## src/rtl/sr_cmd_seq.sv

```systemverilog
// Command sequencer for an SR flip-flop stage: turns set/reset requests into
// fixed-width s/r pulses, verifies q feedback and keeps saturating counters.
module sr_cmd_seq #(
  parameter int PULSE_W  = 2,
  parameter int VERIFY_W = 3,
  parameter int CNT_W    = 8
) (
  input  logic             clk,
  input  logic             rst_n,
  input  logic             set_req,
  input  logic             rst_req,
  input  logic             q_fb,
  output logic             s,
  output logic             r,
  output logic             busy,
  output logic             done,
  output logic             err,
  output logic             conflict,
  output logic             fault,
  output logic [CNT_W-1:0] set_cnt,
  output logic [CNT_W-1:0] rst_cnt
);

  localparam int MAX_W = (PULSE_W > VERIFY_W) ? PULSE_W : VERIFY_W;
  localparam int TW    = $clog2(MAX_W + 1);

  typedef enum logic [1:0] {IDLE, DRIVE, VERIFY} state_t;

  state_t        state;
  logic          op;
  logic [TW-1:0] tmr;

  // One shared down-counter times both the drive pulse and the verify window;
  // op is 1 for SET, which is also the q value expected back.
  always_ff @(posedge clk) begin
    if (!rst_n) begin
      state    <= IDLE;
      op       <= 1'b0;
      tmr      <= '0;
      s        <= 1'b0;
      r        <= 1'b0;
      busy     <= 1'b0;
      done     <= 1'b0;
      err      <= 1'b0;
      conflict <= 1'b0;
      fault    <= 1'b0;
      set_cnt  <= '0;
      rst_cnt  <= '0;
    end else begin
      done     <= 1'b0;
      err      <= 1'b0;
      conflict <= 1'b0;
      case (state)
        IDLE: begin
          if (set_req && !rst_req) begin
            op    <= 1'b1;
            s     <= 1'b1;
            r     <= 1'b0;
            busy  <= 1'b1;
            tmr   <= TW'(PULSE_W - 1);
            state <= DRIVE;
          end else if (rst_req && !set_req) begin
            op    <= 1'b0;
            s     <= 1'b0;
            r     <= 1'b1;
            busy  <= 1'b1;
            tmr   <= TW'(PULSE_W - 1);
            state <= DRIVE;
          end else if (set_req && rst_req) begin
            conflict <= 1'b1;
          end
        end
        DRIVE: begin
          if (tmr == '0) begin
            s     <= 1'b0;
            r     <= 1'b0;
            tmr   <= TW'(VERIFY_W - 1);
            state <= VERIFY;
          end else begin
            tmr <= tmr - TW'(1);
          end
        end
        VERIFY: begin
          if (q_fb == op) begin
            done  <= 1'b1;
            busy  <= 1'b0;
            state <= IDLE;
            if (op) begin
              if (set_cnt != {CNT_W{1'b1}}) set_cnt <= set_cnt + CNT_W'(1);
            end else begin
              if (rst_cnt != {CNT_W{1'b1}}) rst_cnt <= rst_cnt + CNT_W'(1);
            end
          end else if (tmr == '0) begin
            err   <= 1'b1;
            fault <= 1'b1;
            busy  <= 1'b0;
            state <= IDLE;
          end else begin
            tmr <= tmr - TW'(1);
          end
        end
        default: begin
          s     <= 1'b0;
          r     <= 1'b0;
          busy  <= 1'b0;
          state <= IDLE;
        end
      endcase
    end
  end

endmodule
```

## config.mk

```make
export PLATFORM = ihp-sg13g2
export DESIGN_NAME = sr_cmd_seq
export DESIGN_NICKNAME = d
export VERILOG_FILES = /design/src/rtl/sr_cmd_seq.sv
export SDC_FILE = /design/constraint.sdc
export NUM_CORES = 1
export LEC_CHECK = 0
export BUFFER_PORTS_ARGS = -buffer_cell sg13g2_buf_2
export CORE_MARGIN = 30
export CORE_UTILIZATION = 50
export DETAILED_ROUTE_END_ITERATION = 10
export PLACE_DENSITY = 0.86
export SETUP_SLACK_MARGIN = 0.4
export SYNTH_ARGS = -nofsm -noshare
export SYNTH_HDL_FRONTEND = slang
export SYNTH_SLANG_ARGS = --single-unit
```

## constraint.sdc

```tcl
create_clock -name clk -period 1.2 [get_ports clk]
set_clock_uncertainty 0.2 [all_clocks]
set_input_delay 0.18 -clock clk [delete_from_list [all_inputs] [get_ports clk]]
set_output_delay 0.18 -clock clk [all_outputs]
set_load 0.02 [all_outputs]
```

## ihp-sg13g2_excerpts/config.mk

```make
# Some lines of ihp-sg13g2/config.mk
# A value set with ?= is a default, which the design's own settings replace.
export DONT_USE_CELLS += \
sg13g2_lgcp_1 \
sg13g2_sighold \
sg13g2_slgcp_1 \
sg13g2_dfrbp_2
export MIN_ROUTING_LAYER    ?= Metal2
export MAX_ROUTING_LAYER    ?= Metal5
```

## ihp-sg13g2_excerpts/tech.lef

```lef
# Some lines of ihp-sg13g2/lef/sg13g2_tech.lef
LAYER Metal2
  TYPE ROUTING ;
  DIRECTION VERTICAL ;
  PITCH 0.48 ;
  WIDTH 0.20 ;
END Metal2
LAYER Metal3
  TYPE ROUTING ;
  DIRECTION HORIZONTAL ;
  PITCH 0.42 ;
  WIDTH 0.20 ;
END Metal3
LAYER Metal4
  TYPE ROUTING ;
  DIRECTION VERTICAL ;
  PITCH 0.48 ;
  WIDTH 0.20 ;
END Metal4
LAYER Metal5
  TYPE ROUTING ;
  DIRECTION HORIZONTAL ;
  PITCH 0.42 ;
  WIDTH 0.20 ;
END Metal5
# Some lines of ihp-sg13g2/lef/sg13g2_stdcell.lef
SITE CoreSite
  CLASS CORE ;
  SIZE 0.48 BY 3.78 ;
END CoreSite
```

## ihp-sg13g2_excerpts/setRC.tcl

```tcl
# Some lines of ihp-sg13g2/setRC.tcl
# kohm/um and pF/um, for estimates until the routed wires are extracted.
set_layer_rc -layer Metal2 -resistance 2.53519E-03 -capacitance 1.69121E-04
set_layer_rc -layer Metal3 -resistance 1.54329E-03 -capacitance 1.82832E-04
set_layer_rc -layer Metal4 -resistance 6.31424E-04 -capacitance 1.66454E-04
set_layer_rc -layer Metal5 -resistance 6.84051E-04 -capacitance 8.57431E-05
set_wire_rc -signal -resistance 2.07259E-03 -capacitance 1.73072E-04
set_wire_rc -clock -resistance 2.48603E-03 -capacitance 1.44812E-04
```

## ihp-sg13g2_excerpts/cells.lib

```liberty
/* An excerpt, not the whole library; the values are those that the flow read. Cells: for some kinds
   of gate, the type with the most instances after synthesis (run 1). Some cells of the worst setup
   path after synthesis (run 1) are included. Some of that path's arcs have their delay table, with
   only the index points near the path's slews and loads. Other cells, attributes and tables are
   omitted. */
/* ihp-sg13g2/lib/sg13g2_stdcell_typ_1p20V_25C.lib */
library (sg13g2_stdcell_typ_1p20V_25C) {
  delay_model : table_lookup;
  capacitive_load_unit (1,pf);
  leakage_power_unit : "1pW";
  time_unit : "1ns";
  voltage_unit : "1V";
  nom_temperature : 25;
  nom_voltage : 1.2;
  operating_conditions (sg13g2_stdcell_typ_1p20V_25C) {
    process : 1;
    temperature : 25;
    voltage : 1.2;
  }
  lu_table_template (TIMING_DELAY_7x7ds1) {
    variable_1 : input_net_transition;
    variable_2 : total_output_net_capacitance;
  }
  cell (sg13g2_a21oi_1) {
    area : 9.072;
    cell_leakage_power : 114.477;
    pin (Y) {
      direction : "output";
      function : "!((A1*A2)+B1)";
    }
    pin (A1) {
      direction : "input";
      capacitance : 0.00301392;
      rise_capacitance : 0.00298592;
      fall_capacitance : 0.00304192;
    }
    pin (A2) {
      direction : "input";
      capacitance : 0.00304949;
      rise_capacitance : 0.00309582;
      fall_capacitance : 0.00300316;
    }
    pin (B1) {
      direction : "input";
      capacitance : 0.00287829;
      rise_capacitance : 0.0029488;
      fall_capacitance : 0.00280779;
    }
  }
  cell (sg13g2_and4_1) {
    area : 14.5152;
    pin (X) {
      direction : "output";
      function : "(A*B*C*D)";
      timing () {
        related_pin : "D";
        timing_sense : positive_unate;
        timing_type : combinational;
        cell_rise (TIMING_DELAY_7x7ds1) {
          index_1 ("0.0186, 0.0966, 0.174");
          index_2 ("0.001, 0.0234, 0.039");
          values ( \
            "0.139669, 0.222515, 0.268042", \
            "0.167619, 0.250848, 0.296248", \
            "0.188147, 0.272422, 0.317811" \
          );
        }
      }
    }
    pin (A) {
      direction : "input";
      capacitance : 0.00236977;
      rise_capacitance : 0.0023564;
      fall_capacitance : 0.00238314;
    }
    pin (B) {
      direction : "input";
      capacitance : 0.00249579;
      rise_capacitance : 0.00253026;
      fall_capacitance : 0.00246131;
    }
    pin (C) {
      direction : "input";
      capacitance : 0.00249119;
      rise_capacitance : 0.00253497;
      fall_capacitance : 0.00244741;
    }
    pin (D) {
      direction : "input";
      capacitance : 0.00249915;
      rise_capacitance : 0.00255237;
      fall_capacitance : 0.00244592;
    }
  }
  cell (sg13g2_and4_2) {
    area : 16.3296;
    pin (X) {
      direction : "output";
      function : "(A*B*C*D)";
      timing () {
        related_pin : "D";
        timing_sense : positive_unate;
        timing_type : combinational;
        cell_rise (TIMING_DELAY_7x7ds1) {
          index_1 ("0.0186, 0.0966");
          index_2 ("0.001, 0.0468");
          values ( \
            "0.16799, 0.266941", \
            "0.1966, 0.295924" \
          );
        }
      }
    }
    pin (A) {
      direction : "input";
      capacitance : 0.00237367;
      rise_capacitance : 0.00236495;
      fall_capacitance : 0.0023824;
    }
    pin (B) {
      direction : "input";
      capacitance : 0.00249258;
      rise_capacitance : 0.00253172;
      fall_capacitance : 0.00245345;
    }
    pin (C) {
      direction : "input";
      capacitance : 0.00249039;
      rise_capacitance : 0.00253879;
      fall_capacitance : 0.00244199;
    }
    pin (D) {
      direction : "input";
      capacitance : 0.0024971;
      rise_capacitance : 0.00255491;
      fall_capacitance : 0.00243929;
    }
  }
  cell (sg13g2_dfrbpq_1) {
    area : 48.9888;
    cell_leakage_power : 510.516;
    pin (Q) {
      direction : "output";
      function : "IQ";
      timing () {
        related_pin : "CLK";
        timing_sense : non_unate;
        timing_type : rising_edge;
        cell_rise (TIMING_DELAY_7x7ds1) {
          index_1 ("0.0186, 0.0966");
          index_2 ("0.039, 0.0648");
          values ( \
            "0.264872, 0.336742", \
            "0.303134, 0.374646" \
          );
        }
      }
    }
    pin (CLK) {
      direction : "input";
      capacitance : 0.00276968;
      rise_capacitance : 0.00296935;
      fall_capacitance : 0.00253673;
    }
    pin (D) {
      direction : "input";
      capacitance : 0.00141962;
      rise_capacitance : 0.00140953;
      fall_capacitance : 0.00142972;
    }
    pin (RESET_B) {
      direction : "input";
      capacitance : 0.00508666;
      rise_capacitance : 0.00509659;
      fall_capacitance : 0.00507838;
    }
    ff (IQ,IQN) {
      clear : "RESET_B'";
      clocked_on : "CLK";
      next_state : "D";
    }
  }
  cell (sg13g2_nor3_2) {
    area : 16.3296;
    pin (Y) {
      direction : "output";
      function : "!(A+B+C)";
      timing () {
        related_pin : "C";
        timing_sense : negative_unate;
        timing_type : combinational;
        cell_fall (TIMING_DELAY_7x7ds1) {
          index_1 ("0.0186, 0.0966, 0.174");
          index_2 ("0.001, 0.0468");
          values ( \
            "0.0219158, 0.0750388", \
            "0.0433905, 0.121461", \
            "0.0543906, 0.156197" \
          );
        }
      }
    }
    pin (A) {
      direction : "input";
      capacitance : 0.00575969;
      rise_capacitance : 0.00569391;
      fall_capacitance : 0.00582547;
    }
    pin (B) {
      direction : "input";
      capacitance : 0.0057518;
      rise_capacitance : 0.00575015;
      fall_capacitance : 0.00575344;
    }
    pin (C) {
      direction : "input";
      capacitance : 0.00557185;
      rise_capacitance : 0.00574315;
      fall_capacitance : 0.00540054;
    }
  }
  cell (sg13g2_o21ai_1) {
    area : 9.072;
    cell_leakage_power : 126.64;
    pin (Y) {
      direction : "output";
      function : "!((A1+A2)*B1)";
    }
    pin (A1) {
      direction : "input";
      capacitance : 0.00337155;
      rise_capacitance : 0.00346418;
      fall_capacitance : 0.00327892;
    }
    pin (A2) {
      direction : "input";
      capacitance : 0.0033406;
      rise_capacitance : 0.00352754;
      fall_capacitance : 0.00315366;
    }
    pin (B1) {
      direction : "input";
      capacitance : 0.00320963;
      rise_capacitance : 0.00329962;
      fall_capacitance : 0.00311964;
    }
  }
}
```

* Yosys cells after proc, flatten, opt, wreduce, memory -nomap -nowiden
Cells that the tools add are included. Widths: inputs -> output; s select.
Storage, ports and cells: register bits 28, input port bits 5, output and inout bits 23, word-level logic and storage cells 74
Operators by class: add/sub/neg operators 3, equality and inequality tests 10, mux-type cells 23, bitwise operators 6, reductions and logical operators 20
Operators with widths (count):
- $add 8x1->8 const B | 2
- $mux 2 | 8
- $ne 8x8->1 const B | 2
- $pmux 2 s3 | 2
- $reduce_and 3->1 | 4
- $reduce_and 4->1 | 3
- $mux 1 | 10
- $pmux 1 s3 | 3
- $ne 2x2->1 const B | 3
- $ne 3x3->1 const B | 2
- $not 1->1 | 6
- $logic_not 2->1 | 2
- $reduce_and 2->1 | 2
- $reduce_or 4->1 | 1
- $logic_and 1x1->1 | 3
- $reduce_bool 3->1 | 1
- $reduce_or 3->1 | 1
- $eq 2x1->1 const B | 1
- $eq 2x2->1 const B | 1
- $logic_not 1->1 | 2
- $reduce_bool 2->1 | 1
- $sub 2x1->2 const B | 1
- $eq 1x1->1 | 1

* Depth between registers and ports, before layout
Gate-level depths: netlist (run 1).
depth in word-level cells 5, mapped depth 5, gate-level depth less buffers 4

* Worst setup path after synthesis (run 1)
OpenSTA, ideal clock, no wires.
path type register to register, start register rst_cnt[1], end register rst_cnt[6], library setup time 0.122 ns, arrival time 0.865 ns, data required time 0.878 ns, path slack 0.012 ns, cell stages (with the launch flop) 5, path buffers 0, clock period less this slack 1.188 ns, cells stage by stage dfrbpq_1 and4_1 and4_2 and4_1 nor3_2
On the way: cells in the longest elaborated chain, start to end 2, elaborated cells between the ends (all ways) 3, those cells by class add/sub (1); eq/ne (1); reduce/logical (1)
Ends and longest elaborated chain:
- start: declaration | RTL line 21 | output logic [CNT_W-1:0] rst_cnt
- start signal: assignment | RTL line 91 | if (rst_cnt != {CNT_W{1'b1}}) rst_cnt <= rst_cnt + CNT_W'(1);
- branches (longest 2 deep; another with $add 8x1->8)
Parallel ways; which one is timed is not known. A chain may end at the register's enable or synchronous reset.

* Final worst setup path (run 1)
start register state[1], end register set_cnt[4]
On the way: cells in the longest elaborated chain, start to end 2
Ends and longest elaborated chain:
- start: declaration | RTL line 29 | state_t state;
- start signal: assignment | RTL line 37 | state <= IDLE;
- start signal: assignment | RTL line 61 | state <= DRIVE;
- start signal: assignment | RTL line 68 | state <= DRIVE;
- $eq 2x2->1 | RTL line 53 | case (state)
- $reduce_and 4->1 (no source line)
- end signal: assignment | RTL line 89 | if (set_cnt != {CNT_W{1'b1}}) set_cnt <= set_cnt + CNT_W'(1);
- end: declaration | RTL line 20 | output logic [CNT_W-1:0] set_cnt,
No other way between the ends.

* Use of the excerpt's cells after synthesis (run 1)
Cells by type:
- dfrbpq_1 | count 28, total area 1371.7 µm²
- a21oi_1 | count 19, total area 172.4 µm²
- o21ai_1 | count 18, total area 163.3 µm²
- and4_1 | count 5, total area 72.6 µm²
- nor3_2 | count 3, total area 49.0 µm²
- and4_2 | count 1, total area 16.3 µm²
- types not in the excerpt (24) | count 97, total area 934.4 µm²
- all cells | count 171, total area 2779.6 µm²

* Cell delays on the worst setup path before layout (run 1)
OpenSTA, ideal clock, no wires.
Start of the path: path type register to register, launch clock arrival 0.0000 ns
Arcs:
- dfrbpq_1 | arc CLK->Q, edge in and out rise->rise, slew at the input 0.0000 ns, load capacitance 0.0405 pF, cell delay 0.2600 ns
- and4_1 | arc D->X, edge in and out rise->rise, slew at the input 0.1717 ns, load capacitance 0.0026 pF, cell delay 0.1934 ns
- and4_2 | arc D->X, edge in and out rise->rise, slew at the input 0.0400 ns, load capacitance 0.0149 pF, cell delay 0.2058 ns
- and4_1 | arc D->X, edge in and out rise->rise, slew at the input 0.0672 ns, load capacitance 0.0057 pF, cell delay 0.1747 ns
- nor3_2 | arc C->Y, edge in and out rise->fall, slew at the input 0.0512 ns, load capacitance 0.0014 pF, cell delay 0.0315 ns
At the end point: arrival time 0.8653 ns, data required time 0.8777 ns, path slack 0.0124 ns

==> results of run 1 <==
[placed cells by master (no fill, tap or decap), drive strengths merged]
master   n
buf     87
tiehi   28
dfrbpq  28
a21oi   19
o21ai   18
inv     14
nor3    13
and2    10
nor2     9
nand3    7
nand4    6
nor2b    6
and4     6
or2      5
nand2    5
nand2b   4
and3     3
mux2     3
nor4     3
xnor2    2
a21o     2
xor2     1
a22oi    1
[cell type report]
type / count / share of cell area [%]
tie: 28 / 4.62
timing repair buffer: 79 / 28.1
inverter: 14 / 1.86
clock buffer: 8 / 2.15
multi-input combinational: 123 / 31.0
sequential: 28 / 32.3
[timing repair]
action | CTS | global route
pin swaps | 25 | 11
hold endpoints to repair | 4 | 4
cloned | 0 | 0
endpoints found under the setup margin | 51 | 51
setup buffers | 32 | 9
gates resized for setup | 47 | 31
[metrics by stage]
step | power [W] | TNS, ns | std cells
global route | 0.00223 | -0.241 | 280
finish | 0.00216 | -0.0403 | 280
CTS | 0.00208 | 0 | 271
detailed placement | 0.00161 | 0 | 231
global placement | 0.00161 | 0 | 231
floorplan | 0.00156 | 0 | 198
[worst max-delay path: stages (launching register included)]
cell,delay [ns]
dfrbpq_2,0.21
buf_2,0.08
nand2b_2,0.09
nor3_2,0.14
nand4_1,0.22
mux2_1,0.18
[sequential cells by signal, summed over array words and instances, names as in the netlist]
| name | flops |
|---|---|
| err | 1 |
| fault | 1 |
| rst_cnt | 8 |
| r | 1 |
| busy | 1 |
| state | 2 |
| conflict | 1 |
| done | 1 |
| op | 1 |
| s | 1 |
| set_cnt | 8 |
| tmr | 2 |
[path summary, 6_finish.rpt]
path,from,end,slack [ns],cells after the start
hold / removal,set_req,conflict$_SDFF_PP0_,-0.009,2
hold reg to reg,set_cnt[6]$_SDFFE_PN0P_,set_cnt[6]$_SDFFE_PN0P_,0.14,2
setup / recovery,state[1]$_SDFFE_PN0P_,set_cnt[4]$_SDFFE_PN0P_,-0.04,5
setup reg to reg,state[1]$_SDFFE_PN0P_,set_cnt[4]$_SDFFE_PN0P_,-0.04,5
[routing by layer]
metal,part of all wire (%),up-vias,GRT usage [%]
Metal1,-,810,-
Metal2,54,792,12.2
Metal3,39,84,6.58
Metal4,6.5,0,0
Metal5,0,-,0
[Yosys cell counts]
cell type,number
and2_1,10
nand2_1,5
nand3_1,7
mux2_1,3
nor3_1,10
nor2_2,1
xnor2_1,2
tiehi,1
nand4_1,6
or2_1,5
nor2b_1,5
a22oi_1,1
nand2b_1,3
dfrbpq_1,28
nor4_1,2
nor3_2,3
inv_1,14
a21o_1,2
nor4_2,1
and4_1,5
xor2_1,1
and3_1,3
o21ai_1,18
nor2b_2,1
buf_16,1
nor2_1,8
buf_1,4
and4_2,1
nand2b_2,1
a21oi_1,19
[power by group through the flow]
stage	Sequential (W)	Clock [W]	Combinational (W)
floorplan	0.00138	0	0.000179
global placement	0.00138	0	0.000228
detailed placement	0.00138	0	0.000232
CTS	0.00136	0.000384	0.000342
global route	0.00136	0.000417	0.000448
finish	0.00136	0.000384	0.000420
[cell families (layout without fill, tap and decap cells)]
family	Yosys count	in the layout
AO/OA/AOI/OAI	40	40
flip-flops	28	28
XOR/XNOR	3	3
buffers and inverters	19	101
other	1	28
AND/OR/NAND/NOR	77	77
multiplexers	3	3
==> results.py, run 1 <==
metrics = {
    "timing": {
        "worstMarginPinSlew_ns": 0.231,
        "slew_headroom_pct": 90.8,
        "hold_viol_final": 4,
        "layout_setup_ws_ns": -0.0403,
        "setup_viol": 1,
        "drv_slew": 0,
        "period_share_pct": 103,
        "rsz0062_at_grt": "true",
        "drv_fanout": 0,
        "clock.fmax_mhz": 806,
        "fin_crit_ns": 1.24,
        "whs_ns": -0.00886,
    },
    "floorplan": {
        "taps": 0,
        "die_area_um2": 18100,
        "placeableCoreArea_um2": 5310,
        "start_util_pct": 52.4,
        "die_w_um": 135,
        "die_height_um": 135,
        "ios": 28,
        "rows": 19,
    },
    "cells_and_area": {
        "final-seq-area_um2": 1420,
        "final_util_pct": 82.8,
        "drive_gt1_share_pct": 38.6,
        "area_growth_syn_to_layout_pct": 58.2,
        "n_antenna_cell": 0,
        "multi_input_area_um2": 1360,
        "final_nets": 284,
        "fill_cells": 154,
        "final_area_um2": 4400,
    },
    "yosys": {
        "ys_seq_elements": 28,
        "synth_top_area_share_pct": 49.3,
        "synth_area_leader_cell": "dfrbpq_1",
        "syn-mean-instance-area_um2": 16.3,
        "synth.area.top_cells": "dfrbpq_1, a21oi_1, o21ai_1",
        "yosysWarnings": 1,
        "synth_area_um2": 2780,
        "synth_cell_types": 30,
        "yosysSeqAreaShare_pct": 49.3,
        "netlist_instances": 171,
        "synth_comb_area_leader": "simple AND/OR/NAND/NOR gates",
        "synth_xor_xnor_area_share_pct": 1.57,
        "synth_compound_area_share_pct": 13.4,
        "synth.mux.area_fraction_pct": 1.96,
        "synthSimpleGateAreaFrac_pct": 28.1,
    },
    "worst_setup_path": {
        "cp-start-kind": "flop",
        "worstPathRequired_ns": 1.08,
        "crit_fanout": 3,
        "critical_path_class": "reg2reg",
        "critPathArrivalTime_ns": 1.12,
        "endpoint_kind": "flop",
    },
    "clocking": {
        "cts_tree": "built",
        "clock_sinks": 28,
        "cts_root_buf": "buf_4",
        "max-clock-path-buffers": 2,
        "cts_made_buffers": 5,
        "h-tree-depth": 2,
        "clkTransAtPathRegs_ns": 0.05,
        "clkLatencyLatePin_ns": 0.19,
    },
    "route": {
        "dr_wl_metal3_mm": 2.81,
        "routed_via_density": 6.02,
        "wl_metal2_mm": 3.89,
        "wl_per_cell_um": 25.6,
        "firstDrtPassIters": 4,
        "wl_metal4_um": 465,
        "wl_mm": 7.17,
        "ant_nets": 0,
        "num_vias": 1686,
        "post-route-drc-count": 0,
        "drt_first_iter_violations": 138,
    },
    "grt": {
        "track_usage_pct": 4.53,
        "grt_max_degree": 9,
        "first_global_vias": 1498,
        "overflow": 0,
        "antenna_found_initial": 0,
        "grt_pass1_wl_mm": 9.28,
    },
    "power": {
        "ir_drop_mv": 5.42,
        "netSwitchingPower_w": 0.000447,
        "p_seq_share_pct": 62.9,
        "p_leak_nw": 112,
        "power.density_nw_per_um2": 492,
        "p_sw_share_pct": 20.7,
        "combPwrFrac_pct": 19.4,
        "p_int_w": 0.00172,
        "clockPowerShare_pct": 17.7,
    },
    "run": {
        "drv_cap": 0,
    },
    "place": {
        "dpl_worst_slack_ns": 0.0169,
        "hpwl_mm": 4.10,
        "post_dp_cell_area_um2": 3310,
        "place_congestion": 0.502,
        "io_buffers": 27,
    },
    "hold_path": {
        "hp-class": "in2reg",
    },
    "run_status": {
        "outcome": "finished, violations left",
        "violations": "hold timing, setup timing",
    },
}
(Power assumes the default switching activity.)
==> inputs of run 2 (changes only) <==
--- a/config.mk
+++ b/config.mk
@@ -5,11 +5,12 @@
 export SDC_FILE = /design/constraint.sdc
 export NUM_CORES = 1
 export LEC_CHECK = 0
+export ABC_AREA = 1
 export BUFFER_PORTS_ARGS = -buffer_cell sg13g2_buf_2
 export CORE_MARGIN = 30
 export CORE_UTILIZATION = 50
 export DETAILED_ROUTE_END_ITERATION = 10
-export PLACE_DENSITY = 0.86
+export PLACE_DENSITY = 0.87
 export SETUP_SLACK_MARGIN = 0.4
 export SYNTH_ARGS = -nofsm -noshare
 export SYNTH_HDL_FRONTEND = slang
==> run 2 against run 1 <==
Compared with the run above:
- the flow still finishes with violations (hold timing, setup timing)
- die area shrank 3.1%
- fmax decreased by 4.6%
- count of clock-buffer cells in the layout is the same
- critical path depth grew 2
- utilization shrank 0.14 points
- clock power increased by 1%
- combinational power rose by 52%
- synthesized cell count shrank 0.58%
- sequential share of layout area increased by 0.79 points
- critical endpoint is now set_cnt[5]$_SDFFE_PN0P_
==> results.py, run 2 <==
metrics = {
    "worst_setup_path": {
        "critical_path_class": "reg2reg",
        "cp.buffers_inverters": 2,
        "reg2reg_slack_ns": -0.1,
        "cp-start-kind": "flop",
        "critPathTopFamily": "simple AND/OR/NAND/NOR gates",
        "cpMostUsedCell": "nand3_1",
        "endpoint_kind": "flop",
        "worstPathCellList": "nand3_1 > nor3_2 > buf_1 > buf_2 > xor2_1 > nand3_1 > a21oi_1",
        "crit_fanout": 3,
        "critPathArrivalTime_ns": 1.18,
        "worstPathRequired_ns": 1.08,
        "slowest_delay_ns": 0.20,
        "slowest_stage": "dfrbpq_2",
    },
    "yosys": {
        "synth_top_area_share_pct": 52.2,
        "netlist_instances": 170,
        "synth_flop_cell": "dfrbpq_1",
        "yosysSeqAreaShare_pct": 52.2,
        "yosysWarnings": 1,
        "synth_area_leader_cell": "dfrbpq_1",
        "syn-mean-instance-area_um2": 15.5,
        "synth.area.top_cells": "dfrbpq_1, nand3_1, nand2_1",
        "ys_seq_elements": 28,
        "yosys-top-cells-count": "nand2_1, nand3_1, dfrbpq_1, a21oi_1, nor2_1",
        "synth_cell_types": 22,
        "synth_area_um2": 2630,
    },
    "power": {
        "clockPowerShare_pct": 15.8,
        "combPwrFrac_pct": 26.1,
        "p_leak_nw": 102,
        "netSwitchingPower_w": 0.000569,
        "p_seq_share_pct": 58.1,
        "p_int_w": 0.00189,
        "power.density_nw_per_um2": 574,
        "ir_drop_mv": 9.33,
        "p_sw_share_pct": 23.2,
    },
    "timing": {
        "layout_setup_ws_ns": -0.0998,
        "fin_crit_ns": 1.30,
        "setup_tns_ns": -0.577,
        "rsz0062_at_grt": "true",
        "setup_viol": 14,
        "hold_viol_final": 1,
        "worstMarginPinSlew_ns": 0.195,
        "slew_headroom_pct": 92.2,
        "drv_slew": 0,
        "drv_fanout": 0,
        "period_share_pct": 108,
        "clock.fmax_mhz": 769,
        "whs_ns": -0.0338,
    },
    "clocking": {
        "cts_root_buf": "buf_4",
        "clock_sinks": 28,
        "clkTransAtPathRegs_ns": 0.06,
        "max-clock-path-buffers": 2,
        "cts_tree": "built",
        "clkLatencyLatePin_ns": 0.20,
        "cts_made_buffers": 5,
        "h-tree-depth": 2,
    },
    "run_status": {
        "outcome": "finished, violations left",
        "violations": "hold timing, setup timing",
    },
    "floorplan": {
        "die_w_um": 132,
        "rows": 19,
        "start_util_pct": 50.8,
        "die_area_um2": 17600,
        "placeableCoreArea_um2": 5170,
        "ios": 28,
        "taps": 0,
        "die_height_um": 132,
    },
    "cells_and_area": {
        "drive_gt1_share_pct": 39.5,
        "area_growth_syn_to_layout_pct": 62.8,
        "final_nets": 295,
        "reg.largest.list": "rst_cnt x8, set_cnt x8",
        "layout_commonest_cell": "buf_1",
        "fill_cells": 174,
        "n_antenna_cell": 0,
        "final_util_pct": 82.7,
        "layout_common_cells": "buf_1, nand3_1, tiehi, buf_8, dfrbpq_2",
    },
    "route": {
        "firstDrtPassIters": 4,
        "wl_mm": 6.94,
        "post-route-drc-count": 0,
        "routed_via_density": 5.49,
        "num_vias": 1599,
        "drt_first_iter_violations": 87,
        "wl_per_cell_um": 23.8,
        "ant_nets": 0,
    },
    "place": {
        "hpwl_mm": 4.09,
        "io_buffers": 27,
        "place_congestion": 0.499,
    },
    "run": {
        "drv_cap": 0,
    },
    "grt": {
        "grt_pass1_wl_mm": 10.2,
        "first_global_vias": 1559,
        "overflow": 0,
        "track_usage_pct": 5.08,
        "antenna_found_initial": 0,
        "grt_max_degree": 9,
    },
    "hold_path": {
        "hp-class": "in2reg",
    },
}
-- run 2: cell types whose count changed after synthesis, moves of 6 or more --
cell / before / now
and2_1: 10 / 1
o21ai_1: 18 / 4
nor3_1: 10 / 2
xnor2_1: 2 / 8
nor2_1: 8 / 15
nand2_1: 5 / 29
nand3_1: 7 / 29
-- run 2: stage by stage --
stage                     instance area (µm²)  power (W)  std cells  worst slack [ns]
after global placement                   3280    0.00177        247            0.0121
after detailed placement                 3280    0.00178        247           -0.0279
after CTS                                3990    0.00232        282           0.00186
after global routing                     4280    0.00254        291            -0.151
after floorplan                          2860    0.00166        197           -0.0598
final                                    4280    0.00246        291           -0.0998
-- run 2: tightest hold or removal path: cells and delay by family --
kind	cells	cell delay [ns]
AND/OR/NAND/NOR	2	0.08
buffers and inverters	1	0.07
-- run 2: what timing repair did --
action                                  4_1_cts  5_1_grt
pin swaps                                    20       18
setup buffers                                27        9
resized for setup                            62       29
endpoints found under the setup margin       51       51
endpoints found under the hold margin         2        1
-- run 2: cell families after synthesis --
kind of cell           Yosys count  synth area share [%]
flip-flops                      28                  52.2
AO/OA/AOI/OAI                   26                  9.32
buffers and inverters           19                  4.35
AND/OR/NAND/NOR                 85                  27.8
XOR/XNOR                        11                  6.08
other                            1                 0.276
-- run 2: layout make-up --
cell class	count	area (µm²)	area share, %
inverters	16	92.5	2.16
flip-flops and latches	28	1420	33.1
repair buffers	89	1210	28.4
multi-input cells	122	1260	29.4
clock buffers	8	94.3	2.21
tie cells	28	203	4.75
-- run 2: layer usage --
layer,share of wire [%],up-vias,global-route usage (%),routed length (µm)
Metal1,-,807,-,-
Metal2,58,712,14.6,4040
Metal3,35,80,6.60,2440
Metal4,6.5,0,0.105,451
Metal5,0,-,0,0
-- run 2: path summary, 6_finish.rpt --
| check | start | endpoint | cells after the start |
|---|---|---|---|
| min | set_req | conflict$_SDFF_PP0_ | 3 |
| max | set_cnt[2]$_SDFFE_PN0P_ | set_cnt[5]$_SDFFE_PN0P_ | 7 |
| min reg2reg | tmr[1]$_SDFFE_PN0P_ | tmr[1]$_SDFFE_PN0P_ | 2 |
| max reg2reg | set_cnt[2]$_SDFFE_PN0P_ | set_cnt[5]$_SDFFE_PN0P_ | 7 |
-- run 2: power by group through the flow --
stage / Sequential (W) / Clock (W) / Combinational, W
2_1_floorplan: 0.00146 / 0 / 0.000201
3_3_place_gp: 0.00143 / 0 / 0.000338
3_5_place_dp: 0.00143 / 0 / 0.000348
4_1_cts: 0.00142 / 0.000392 / 0.000513
5_1_grt: 0.00143 / 0.000425 / 0.000687
6_report: 0.00143 / 0.000388 / 0.000640
==> inputs of run 3 (changes only) <==
--- a/config.mk
+++ b/config.mk
@@ -11,7 +11,7 @@
 export CORE_UTILIZATION = 50
 export DETAILED_ROUTE_END_ITERATION = 10
 export PLACE_DENSITY = 0.87
-export SETUP_SLACK_MARGIN = 0.4
+export SETUP_SLACK_MARGIN = 0.2
 export SYNTH_ARGS = -nofsm -noshare
 export SYNTH_HDL_FRONTEND = slang
 export SYNTH_SLANG_ARGS = --single-unit
==> run 3 against run 2 <==
Compared with the run above:
- the run ends with setup timing unresolved
- global-route usage down 0.58 points
- setup slack improved by 0.012 ns
- critical path depth unchanged
- largest cell class unchanged
==> results.py, run 3 (synthesis results as in run 2) <==
metrics = {
    "power": {
        "ir_drop_mv": 5.11,
        "power.density_nw_per_um2": 620,
        "p_leak_nw": 109,
    },
    "floorplan": {
        "rows": 19,
        "start_util_pct": 50.8,
        "die_w_um": 132,
        "taps": 0,
        "ios": 28,
        "placeableCoreArea_um2": 5170,
        "die_height_um": 132,
        "die_area_um2": 17600,
    },
    "cells_and_area": {
        "layout_common_cells": "buf_1, buf_2, nand3_1, tiehi, nand2_2",
        "final_nets": 283,
        "n_antenna_cell": 0,
        "reg.largest.list": "rst_cnt x8, set_cnt x8",
        "layout_commonest_cell": "buf_1",
        "drive_gt1_share_pct": 37.3,
        "area_growth_syn_to_layout_pct": 49.2,
    },
    "route": {
        "num_vias": 1525,
        "drt_first_iter_violations": 81,
        "firstDrtPassIters": 4,
        "wl_mm": 6.28,
        "post-route-drc-count": 0,
        "wl_per_cell_um": 22.5,
        "ant_nets": 0,
        "routed_via_density": 5.47,
    },
    "worst_setup_path": {
        "critPathArrivalTime_ns": 1.16,
        "slowest_stage": "dfrbpq_2",
        "worstPathRequired_ns": 1.07,
        "critical_path_class": "reg2reg",
        "worstPathCellList": "nand3_1 > nor3_2 > nand4_1 > buf_2 > nand3_1 > nand2_1 > nor2_1",
        "crit_fanout": 6,
        "cpMostUsedCell": "nand3_1",
        "critPathTopFamily": "simple AND/OR/NAND/NOR gates",
        "endpoint_kind": "flop",
        "cp-start-kind": "flop",
        "slowest_delay_ns": 0.20,
        "cp.buffers_inverters": 1,
    },
    "grt": {
        "grt_max_degree": 9,
        "first_global_vias": 1385,
        "antenna_found_initial": 0,
        "overflow": 0,
        "track_usage_pct": 4.50,
        "grt_pass1_wl_mm": 8.94,
    },
    "run": {
        "drv_cap": 0,
    },
    "clocking": {
        "max-clock-path-buffers": 2,
        "clock_sinks": 28,
        "cts_tree": "built",
        "clkLatencyLatePin_ns": 0.20,
        "clkTransAtPathRegs_ns": 0.05,
        "cts_made_buffers": 5,
        "h-tree-depth": 2,
        "cts_root_buf": "buf_4",
    },
    "hold_path": {
        "hp-class": "in2reg",
    },
    "timing": {
        "whs_ns": 0.0288,
        "worstMarginPinSlew_ns": 0.215,
        "rsz0062_at_grt": "true",
        "fin_crit_ns": 1.29,
        "drv_slew": 0,
        "setup_viol": 9,
        "period_share_pct": 107,
        "hold_viol_final": 0,
        "setup_tns_ns": -0.344,
        "layout_setup_ws_ns": -0.0874,
        "slew_headroom_pct": 91.4,
        "clock.fmax_mhz": 777,
        "drv_fanout": 0,
    },
    "run_status": {
        "violations": "setup timing",
        "outcome": "finished, violations left",
    },
    "place": {
        "dpl_worst_slack_ns": -0.0505,
        "hpwl_mm": 4.08,
        "place_congestion": 0.501,
        "io_buffers": 27,
    },
}
-- run 3: changes by cell type in the layout (fill, tap and decap cells not counted), moves of 11 or more --
| cell | previous run | this run |
|---|---|---|
| buf_1 | 44 | 32 |
| buf_2 | 16 | 31 |
| buf_8 | 27 | 11 |
| dfrbpq_1 | 4 | 15 |
| dfrbpq_2 | 24 | 13 |
-- run 3: report_power, final --
group,internal (W),total (W),switching (W)
Clock,0.000182,0.000383,0.000200
Combinational,0.000303,0.000630,0.000327
Sequential,0.00138,0.00142,0.0000347
-- run 3: layout make-up --
class,count,area (µm²)
flip-flops and latches,28,1400
multi-input cells,122,1260
fillers,225,1250
repair buffers,77,873
tie cells,28,203
inverters,16,96.2
clock buffers,8,94.3
-- run 3: worst paths after layout --
path | start | end | slack (ns) | cells after the start
worst max-delay path | set_cnt[2]$_SDFFE_PN0P_ | set_cnt[1]$_SDFFE_PN0P_ | -0.09 | 7
worst max register to register | set_cnt[2]$_SDFFE_PN0P_ | set_cnt[1]$_SDFFE_PN0P_ | -0.09 | 7
worst min-delay path | set_req | r$_SDFFE_PN0P_ | 0.03 | 3
worst min register to register | r$_SDFFE_PN0P_ | r$_SDFFE_PN0P_ | 0.11 | 2
-- run 3: tightest hold or removal path, stage by stage --
cell      delay (ns)
buf_2           0.07
nand3b_1        0.09
a21oi_2         0.06
-- run 3: repair_timing --
item,in CTS,in global routing
setup buffers,17,8
hold buffers,2,0
hold endpoints to repair,2,0
resized for setup,34,35
setup endpoints to repair,29,36
pin swaps,34,25
-- run 3: per-stage QoR --
step | instance area [µm²] | power [W] | cells | util [%]
after floorplan | 2850 | 0.00164 | 197 | -
after global placement | 3240 | 0.00175 | 244 | 62.6
after detailed placement | 3240 | 0.00177 | 244 | 62.6
after CTS | 3650 | 0.00228 | 271 | 70.7
after global routing | 3920 | 0.00252 | 279 | 75.8
final | 3920 | 0.00243 | 279 | 75.8
-- run 3: layer usage --
| layer | routed length [µm] | track usage, % | share of wire [%] |
|---|---|---|---|
| Metal3 | 2470 | 6.05 | 39 |
| Metal2 | 3570 | 12.7 | 57 |
| Metal5 | 0 | 0 | 0 |
| Metal4 | 240 | 0 | 3.8 |
